## src/rtl/piso_stream.sv

```systemverilog
// piso_stream: parallel-in/serial-out serializer with a valid/ready word input, selectable bit order and bit period.
// Define PISO_PARITY_EN to append a parity bit (even, or odd when PARITY_ODD=1) after the data bits.
module piso_stream #(
    parameter int WIDTH      = 8,
    parameter int MSB_FIRST  = 0,
    parameter int DIV        = 1,
    parameter int PARITY_ODD = 0
) (
    input  logic             clk,
    input  logic             rst,
    input  logic [WIDTH-1:0] din,
    input  logic             din_valid,
    output logic             din_ready,
    output logic             dout,
    output logic             dout_valid,
    output logic             sof,
    output logic             eof,
    output logic             busy
);

`ifdef PISO_PARITY_EN
    localparam int FL = WIDTH + 1;
`else
    localparam int FL = WIDTH;
`endif
    localparam int BCW = $clog2(FL + 1);
    localparam int DCW = $clog2(DIV + 1);
    localparam logic [BCW-1:0] BIT_LAST = BCW'(FL - 1);
    localparam logic [DCW-1:0] DIV_LAST = DCW'(DIV - 1);

    generate
        if (WIDTH < 2 || DIV < 1 || PARITY_ODD < 0 || PARITY_ODD > 1) begin : g_bad_param
            $error("piso_stream: illegal parameter combination");
        end
    endgenerate

    typedef enum logic {IDLE, SHIFT} state_t;

    state_t         state;
    state_t         state_next;
    logic [FL-1:0]  shreg;
    logic [FL-1:0]  load_word;
    logic [BCW-1:0] bit_cnt;
    logic [DCW-1:0] div_cnt;
    logic           bit_done;
    logic           frame_last;
    logic           accept;

    // Ready is asserted on the final cycle of a frame so words can stream back-to-back.
    always_comb begin
        bit_done   = (div_cnt == DIV_LAST);
        frame_last = (state == SHIFT) && bit_done && (bit_cnt == BIT_LAST);
        din_ready  = (state == IDLE) || frame_last;
        accept     = din_valid && din_ready;
        state_next = state;
        case (state)
            IDLE:    if (accept) state_next = SHIFT;
            SHIFT:   if (frame_last && !accept) state_next = IDLE;
            default: state_next = IDLE;
        endcase
    end

    // The frame is laid out so that the shift direction always pushes the next bit to the output end.
    always_comb begin
        load_word = '0;
`ifdef PISO_PARITY_EN
        if (MSB_FIRST != 0) load_word = {din, (^din) ^ (PARITY_ODD != 0)};
        else                load_word = {(^din) ^ (PARITY_ODD != 0), din};
`else
        load_word = din;
`endif
    end

    always_comb begin
        dout_valid = (state == SHIFT);
        busy       = dout_valid;
        sof        = dout_valid && (bit_cnt == '0);
        eof        = dout_valid && (bit_cnt == BIT_LAST);
        dout       = 1'b0;
        if (dout_valid) dout = (MSB_FIRST != 0) ? shreg[FL-1] : shreg[0];
    end

    always_ff @(posedge clk) begin
        if (rst) state <= IDLE;
        else     state <= state_next;
    end

    always_ff @(posedge clk) begin
        if (rst) begin
            shreg   <= '0;
            bit_cnt <= '0;
            div_cnt <= '0;
        end else if (accept) begin
            shreg   <= load_word;
            bit_cnt <= '0;
            div_cnt <= '0;
        end else if (state == SHIFT) begin
            if (bit_done) begin
                div_cnt <= '0;
                bit_cnt <= (bit_cnt == BIT_LAST) ? '0 : bit_cnt + 1'b1;
                if (MSB_FIRST != 0) shreg <= {shreg[FL-2:0], 1'b0};
                else                shreg <= {1'b0, shreg[FL-1:1]};
            end else begin
                div_cnt <= div_cnt + 1'b1;
            end
        end
    end

endmodule

```

## config.mk

```make
export PLATFORM = ihp-sg13g2
export DESIGN_NAME = piso_stream
export DESIGN_NICKNAME = d
export VERILOG_FILES = /design/src/rtl/piso_stream.sv
export SDC_FILE = /design/constraint.sdc
export NUM_CORES = 1
export LEC_CHECK = 0
export ABC_CLOCK_PERIOD_IN_PS = 1400
export BUFFER_PORTS_ARGS = -buffer_cell sg13g2_buf_2
export CAP_MARGIN = 5
export CORE_AREA = 17 17 80 83
export CTS_BUF_LIST = sg13g2_buf_8
export DETAILED_ROUTE_END_ITERATION = 10
export DIE_AREA = 0 0 97 100
export PLACE_DENSITY = 0.55
export SLEW_MARGIN = 20
export SYNTH_ARGS = -nofsm -noshare
export SYNTH_HDL_FRONTEND = slang
export SYNTH_SLANG_ARGS = --single-unit
```

## constraint.sdc

```tcl
create_clock -name clk -period 1.4 [get_ports clk]
set_input_delay 0.07 -clock clk [delete_from_list [all_inputs] [get_ports clk]]
set_output_delay 0.07 -clock clk [all_outputs]
set_load 0.01 [all_outputs]
```

Word-level counts from Yosys, hierarchy flattened
Index checks and enable logic that the tools add are counted.

word-level totals
  register bits = 14
  output and inout port bits = 6
  logic and storage cells = 32

operators by class
  $add $sub $neg = 2
  equal/unequal tests = 2
  mux-type cells = 9
  bitwise operators = 2
  reductions and logical operators = 13

operators with widths
  operator                                                                  count
  8-bit two-way mux                                                         3
  1-bit logical AND                                                         6
  4-bit by 1-bit adder with 4-bit output (second input constant)            1
  4-bit by 3-bit == test with 1-bit output (second input constant)          1
  4-bit zero test                                                           1
  1-bit two-way mux                                                         4
  4-bit two-way mux                                                         1
  2-bit AND reduction                                                       2
  2-bit by 1-bit inequality test with 1-bit output (second input constant)  1
  1-bit inverter                                                            2
  1-bit case mux with 2 select lines                                        1
  2-bit nonzero test                                                        1
  2-bit OR reduction                                                        1
  1-bit adder (second input constant)                                       1
  1-bit zero test                                                           1
  1-bit logical OR                                                          1

Logic depth before layout (Yosys ltp)
Gate-level depths: netlist of the first run.

  depth after elaboration = 9
  gate-level depth with buffers = 6
  gate-level depth less buffers = 4

Least setup slack after synthesis of the first run
Ideal clock, no wire load.

  kind = register to register
  from = register bit_cnt[0]
  to = register shreg[2]
  setup time = 0.130 ns
  arrival = 0.860 ns
  data required time = 1.270 ns
  path slack = 0.410 ns
  stages on the path, launching flop included = 5
  buffers on the path = 0
  clock period less this slack = 0.990 ns
  cells stage by stage = dfrbpq_1 > nand3_1 > nor2_2 > mux2_1 > nor3_1

between the ends
  cells in the longest elaborated chain, start to end = 6
  elaborated cells on any way between the ends = 8

ends and longest elaborated chain
  what                                                                                                     line  RTL
  start, declared                                                                                          43    logic [BCW-1:0] bit_cnt;
  start signal, assigned                                                                                   100   bit_cnt <= (bit_cnt == BIT_LAST) ? '0 : bit_cnt + 1'b1;
  4-bit by 3-bit == test with 1-bit output (*)                                                             52    frame_last = (state == SHIFT) && bit_done && (bit_cnt == BIT_LAST);
  1-bit logical AND (*)                                                                                    52
  1-bit logical OR (*)                                                                                     53    din_ready = (state == IDLE) || frame_last;
  1-bit logical AND (*)                                                                                    54    accept = din_valid && din_ready;
  2-bit by 1-bit inequality test with 1-bit output (no source line) or 2-bit nonzero test (tied branches)  n/a
  2-bit AND reduction (no source line)                                                                     n/a
  end signal, assigned                                                                                     94    shreg <= load_word;
  end signal, assigned                                                                                     101   if (MSB_FIRST != 0) shreg <= {shreg[FL-2:0], 1'b0};
  end signal, assigned                                                                                     102   else shreg <= {1'b0, shreg[FL-1:1]};
  end, declared                                                                                            41    logic [FL-1:0] shreg;

Mark *: on every way between the ends. The rest lies on a longest branch, timed or not.
A chain may end at the register's enable or synchronous reset.

Final worst setup path of the first run
  from = register bit_cnt[1]
  to = register shreg[0]

Same word-level chain as after synthesis.

==> results of run 1 <==
-- critical path, stage by stage (launching register included) --
cell	delay, ns
dfrbpq_1	0.23
nand3_1	0.14
buf_1	0.15
nor3_2	0.17
nor3_1	0.07
nor4_1	0.12
-- layout make-up --
| type | instances | area (um2) | share of cell area |
|---|---|---|---|
| multi-input combinational | 76 | 758 | 0.425 |
| clock inverter | 1 | 5.44 | 0.00305 |
| inverter | 3 | 16.3 | 0.00915 |
| clock buffer | 3 | 70.8 | 0.0396 |
| timing repair buffer | 24 | 203 | 0.114 |
| tie | 13 | 94.3 | 0.0528 |
| sequential | 13 | 637 | 0.357 |
-- synthesized netlist by cell type --
cell type  count
a21oi_1        7
nor3_2         1
tiehi          1
nand3_1        4
nor3_1        13
inv_1          3
nand2_1        4
a21o_1         1
o21ai_1        1
dfrbpq_1      13
or2_1          1
and2_1         2
xor2_1         1
nor2b_1        6
nor4_1         3
nor2_2         1
a22oi_1        1
buf_1          5
nor2_1        19
mux2_1         6
buf_2          1
nor4_2         2
nand2b_1       2
xnor2_1        1
-- flip-flops by register name, summed over array words and instances (netlist names) --
name / flops
bit_cnt: 4
busy: 1
shreg: 8
-- layout by cell type, fill, tap and decap left out --
cell	netlist	final
buf_2	1	16
nor4_2	2	2
nor3_1	13	13
nor2_1	19	19
nand3_1	4	4
buf_8	0	3
inv_1	3	4
and2_1	2	2
or2_1	1	1
o21ai_1	1	1
a22oi_1	1	1
nand2b_1	2	2
nor2b_1	6	6
mux2_1	6	6
nand2_1	4	4
nor4_1	3	3
nor2_2	1	1
nor3_2	1	1
buf_1	5	8
a21o_1	1	1
xnor2_1	1	1
a21oi_1	7	7
tiehi	1	13
xor2_1	1	1
dfrbpq_1	13	13
-- per-stage QoR --
step / setup WS [ns] / instances / area, um2 / utilization / hold slack (ns)
3_5_place_dp: 0.386 / 129 / 1710 / 0.453 / 0.262
4_1_cts: 0.370 / 133 / 1790 / 0.473 / 0.122
5_1_grt: 0.240 / 133 / 1790 / 0.473 / 0.130
3_3_place_gp: 0.404 / 129 / 1710 / 0.453 / 0.255
2_1_floorplan: 0.410 / 111 / 1550 / - / 0.131
6_report: 0.384 / 133 / 1790 / 0.473 / 0.120
-- per-layer routing --
metal	part of all wire	wire, um	vias up	track usage
Metal1	-	-	402	-
Metal2	0.57	1530	316	0.115
Metal3	0.41	1110	15	0.0615
Metal4	0.017	45	0	0
Metal5	0	0	-	0
-- where the power goes --
group,switching [mW],internal [mW]
Sequential,0.00969,0.529
Clock,0.0900,0.160
Combinational,0.0520,0.0462
-- cells by family (layout without fill, tap and decap cells) --
kind of cell	after synthesis	count (layout)	synth area share
and+or+nand+nor	58	58	0.358
DFF	13	13	0.435
AOI/OAI and AO/OA	10	10	0.0657
buffers and inverters	9	31	0.0421
muxes	6	6	0.0744
xor gates and xnor gates	2	2	0.0198
other	1	13	0.00496
-- worst max path at each step --
stage | from | depth (start not counted) | slack (ns) | endpoint
2_1_floorplan | bit_cnt[0]$_SDFFE_PP0P_ | 4 | 0.41 | shreg[2]$_SDFFE_PP0P_
3_3_place_gp | bit_cnt[1]$_SDFFE_PP0P_ | 5 | 0.40 | shreg[0]$_SDFFE_PP0P_
3_5_place_dp | bit_cnt[1]$_SDFFE_PP0P_ | 5 | 0.39 | shreg[0]$_SDFFE_PP0P_
4_1_cts | bit_cnt[1]$_SDFFE_PP0P_ | 5 | 0.37 | shreg[0]$_SDFFE_PP0P_
5_1_grt | bit_cnt[1]$_SDFFE_PP0P_ | 5 | 0.24 | shreg[0]$_SDFFE_PP0P_
6_report | bit_cnt[1]$_SDFFE_PP0P_ | 5 | 0.38 | shreg[0]$_SDFFE_PP0P_
==> impl_results.md, run 1 <==
- Outcome: finished clean
- DRT iter0 DRCs: 73
- Skew-Pair Late Insertion Delay: 0.13 ns
- Syn Area/Cell: 14.8 um2
- Worst Skew: 0.000378 ns
- Final #Nets: 145
- Sequential share of the synthesized area: 0.435
- Post-Syn Area: 1460 um2
- Max-Cap Viols: 0
- Final worst path period share: 0.726
- Hold_buf cts: 0
- Register bit total from synthesis: 13
- Well Taps: 0
- PostCTS Resize Cnt: 0
- CP endpoint kind: flip-flop
- Fillers: 240
- Final Max Slew Viols: 0
- Largest net degree at the start of global routing: 9
- DRT Wirelength: 2680 um
- Least-Margin Pin Slew: 0.177 ns
- Post-layout min period: 1.02 ns
- RSZ-0062 raised after global routing: false
- Antenna Cells: 0
- Reg-to-Reg Start: bit_cnt[1]$_SDFFE_PP0P_
- Top Ports: 17
- Layout area overhead: 21.9%
- Post-CTS Setup Bufs: 0
- Via count: 733
- Overflow after GRT: 0
- Chip width: 97 um
- Vias in the first global route: 716
- IO buf count: 16
- WL/cell: 20.2 um
- Cells after Synth: 99
- Post-DP HPWL: 2140 um
- PD cells: 497 nW/um2
- Reg2Reg Setup Slack: 0.38 ns
- Post-synth top area cell: dfrbpq_1
- Hold Crit Start: rst
- Slew headroom: 0.929
- Hold WC Path Type: input pin to flip-flop
- Initial antenna violation count: 0
- Top cell type's share of synthesized area: 0.435
- WHS Path Cells: 2
- Worst Hold Path EP: bit_cnt[2]$_SDFFE_PP0P_
- Crit path launch type: flip-flop
- Worst Path Arrival: 1.00 ns
- CTS tree: built
- All-Layer GR Usage: 0.0420
- H-tree depth: 1
- Fmax: 984 MHz
- Layout cell share with drive strength beyond 1: 0.173
- DR pass1 iterations: 4
- Rows: 16
- RR Endpoint: shreg[0]$_SDFFE_PP0P_
- Fin. Hold Viols: 0
- Die Area: 9700 um2
- Clk buf depth: 2
- WP data required: 1.38 ns
- Clock buffer count from CTS: 3
- WS Path Type: flip-flop to flip-flop
- Vias per cell: 5.51
- Maximum vdd drop: 3380 uV
- First-pass GRT wire length: 4350 um
- Final TNS setup: 0 ns
- Yosys Warn Count: 1
- CP Max Fanout: 5
- Starting Density: 0.388
- Max-fanout violation count: 0
- Synth area leaders: dfrbpq_1, nor2_1, nor3_1, mux2_1, a21oi_1
- Final Power: 887 uW
- Leakage power: 128 nW
- DRC violations left: 0
- Die Height: 100 um
- Placer Congestion: 0.456
- Antenna viol nets, final: 0
- Root buffer cell: buf_8
- Library cells used by synthesis: 24
- Clk sinks: 13
- Worst-path clk slew: 0.03 ns
- CORE AREA: 3770 um2
- Setup Viol. Count Final: 0
- R2R cell count: 5
Power figures use the tool's default switching activity.
==> run 2, diff against run 1 <==
--- a/config.mk
+++ b/config.mk
@@ -5,7 +5,7 @@
 export SDC_FILE = /design/constraint.sdc
 export NUM_CORES = 1
 export LEC_CHECK = 0
-export ABC_CLOCK_PERIOD_IN_PS = 1400
+export ABC_CLOCK_PERIOD_IN_PS = 1100
 export BUFFER_PORTS_ARGS = -buffer_cell sg13g2_buf_2
 export CAP_MARGIN = 5
 export CORE_AREA = 17 17 80 83
==> constraint.sdc (replaced) <==
create_clock -name clk -period 1.1 [get_ports clk]
set_input_delay 0.055 -clock clk [delete_from_list [all_inputs] [get_ports clk]]
set_output_delay 0.055 -clock clk [all_outputs]
set_load 0.01 [all_outputs]
==> run 2 against run 1 <==
Net effect:
- core utilization is 0.62 points higher
- wire length increased by 3.2%
- die area unchanged
- critical path depth increased by 1
- sequential share of layout area shrank 0.47 points
- power increased by 28%
- hold slack lost 0.00085 ns
- clock skew up 0.0014 ns
- combinational power is 31% higher
- critical path type unchanged
==> impl_results.md, run 2 (same netlist as run 1, synthesis figures left out) <==
- Top reg by flops: shreg (unchanged)
- Vias in the first global route: 738 (was 716)
- Register area: 637 um2 (unchanged)
- H-tree depth: 1 (unchanged)
- Most frequent cells in the layout: nor2_1, buf_2, nor3_1, dfrbpq_1, tiehi (unchanged)
- Skew-Pair Late Insertion Delay: 0.13 ns (about the same)
- DRC violations left: 0 (unchanged)
- Final Max Slew Viols: 0 (unchanged)
- Design area: 1810 um2 (was 1790 um2)
- Initial antenna violation count: 0 (unchanged)
- Fmax: 988 MHz (was 984 MHz)
- Vias per cell: 5.57 (was 5.51)
- WP data required: 1.10 ns (was 1.38 ns)
- Final Power: 1.14 mW (was 887 uW)
- DR pass1 iterations: 4 (unchanged)
- CP endpoint kind: flip-flop (unchanged)
- Antenna Cells: 0 (unchanged)
- Final TNS setup: 0 ns (unchanged)
- Max stage delay on crit path: 0.23 ns (about the same)
- Die Area: 9700 um2 (unchanged)
- Most common cell after layout, fill and taps aside: nor2_1 (unchanged)
- Hold WC Path Type: input pin to flip-flop (unchanged)
- Final worst path period share: 0.920 (was 0.726)
- Worst-path clk slew: 0.03 ns (about the same)
- DRT iter0 DRCs: 50 (was 73)
- Least-Margin Pin Slew: 0.179 ns (was 0.177 ns)
- Via count: 757 (was 733)
- Die Height: 100 um (unchanged)
- Slew headroom: 0.929 (about the same)
- Leakage power: 126 nW (was 128 nW)
- Fin. Hold Viols: 0 (unchanged)
- Starting Density: 0.388 (unchanged)
- Overflow after GRT: 0 (unchanged)
- Area of the multi-input gates: 758 um2 (unchanged)
- Post-DP HPWL: 2150 um (was 2140 um)
- Post-layout min period: 1.01 ns (was 1.02 ns)
- Root buffer cell: buf_8 (unchanged)
- Max reg flops: 8 (unchanged)
- Max-Cap Viols: 0 (unchanged)
- Dpl cells: 130 (was 129)
- Worst path cell trace: nand3_1 > buf_2 > nor3_2 > buf_1 > a22oi_1 > nor2_1 (was nand3_1 > buf_1 > nor3_2 > nor3_1 > nor4_1)
- Fillers: 247 (was 240)
- Worst Skew: 0.00181 ns (was 0.000378 ns)
- Critical-path top delay cell: dfrbpq_1 (unchanged)
- WS Path Type: flip-flop to flip-flop (unchanged)
- Setup Viol. Count Final: 0 (unchanged)
- Maximum vdd drop: 2700 uV (was 3380 uV)
- Crit path launch type: flip-flop (unchanged)
- Pre-CTS WS: 0.0851 ns (was 0.386 ns)
- PD cells: 629 nW/um2 (was 497 nW/um2)
- First-pass GRT wire length: 4510 um (was 4350 um)
- CTS tree: built (unchanged)
- Final cell count without fillers: 136 (was 133)
- Rows: 16 (unchanged)
- Outcome: finished clean (unchanged)
- Clk sinks: 13 (unchanged)
- CP Max Fanout: 6 (was 5)
- DRT Wirelength: 2770 um (was 2680 um)
- RSZ-0062 raised after global routing: false (unchanged)
- All-Layer GR Usage: 0.0433 (was 0.0420)
- Max-fanout violation count: 0 (unchanged)
- Placer Congestion: 0.457 (was 0.456)
- Hold_buf cts: 0 (unchanged)
- Final WS setup: 0.0881 ns (was 0.384 ns)
- WL/cell: 20.3 um (was 20.2 um)
- Well Taps: 0 (unchanged)
- Layout cell share with drive strength beyond 1: 0.176 (was 0.173)
- Top Ports: 17 (unchanged)
- Clock buffer count from CTS: 3 (unchanged)
- Layout area overhead: 23.5% (was 21.9%)
- Chip width: 97 um (unchanged)
- Largest net degree at the start of global routing: 9 (unchanged)
- Final #Nets: 148 (was 145)
- Post-DP Area: 1720 um2 (was 1710 um2)
- Clk buf depth: 2 (unchanged)
- Worst Path Arrival: 1.02 ns (was 1.00 ns)
- CORE AREA: 3770 um2 (unchanged)
- Antenna viol nets, final: 0 (unchanged)
- IO buf count: 16 (unchanged)
[run 2: power by group]
part	internal (mW)	total, mW	switching, mW
combinational	0.0596	0.129	0.0690
sequential	0.672	0.684	0.0111
clock	0.204	0.326	0.122
[run 2: path summary, 6_finish.rpt]
path | startpoint | endpoint | slack (ns) | cells past startpoint
max | bit_cnt[0]$_SDFFE_PP0P_ | shreg[7]$_SDFFE_PP0P_ | 0.09 | 6
min | din[7] | shreg[7]$_SDFFE_PP0P_ | 0.12 | 3
max reg2reg | bit_cnt[0]$_SDFFE_PP0P_ | shreg[7]$_SDFFE_PP0P_ | 0.09 | 6
min reg2reg | bit_cnt[3]$_SDFFE_PP0P_ | bit_cnt[3]$_SDFFE_PP0P_ | 0.37 | 2
[run 2: metal layers]
layer	GRT usage	routed length, um	vias to the layer above
Metal1	-	-	409
Metal3	0.0665	1220	6
Metal2	0.113	1530	342
Metal4	0.000533	18	0
Metal5	0	0	-
[run 2: through the flow]
step | utilization | hold slack, ns
after floorplan | - | 0.116
after global placement | 0.455 | 0.249
after detailed placement | 0.455 | 0.254
after CTS | 0.475 | 0.116
after global routing | 0.479 | 0.125
final | 0.479 | 0.119
[run 2: worst max-delay path, delay by kind of cell, from the launching register on]
kind / cells / cell delay (ns)
compound gates: 1 / 0.05
simple gates: 3 / 0.36
flops: 1 / 0.23
buf+inv: 2 / 0.25
[run 2: cell type report]
cell class,instances,share of cell area
Clock buffer,3,0.0391
Clock inverter,1,0.00301
Inverter,3,0.00903
Multi-Input combinational cell,76,0.419
Sequential cell,13,0.352
Tie cell,13,0.0522
Timing Repair Buffer,27,0.125
[run 2: timing repair]
action,CTS,global route
setup buffers,0,2
gates resized for setup,0,1
endpoints found under the setup margin,0,2
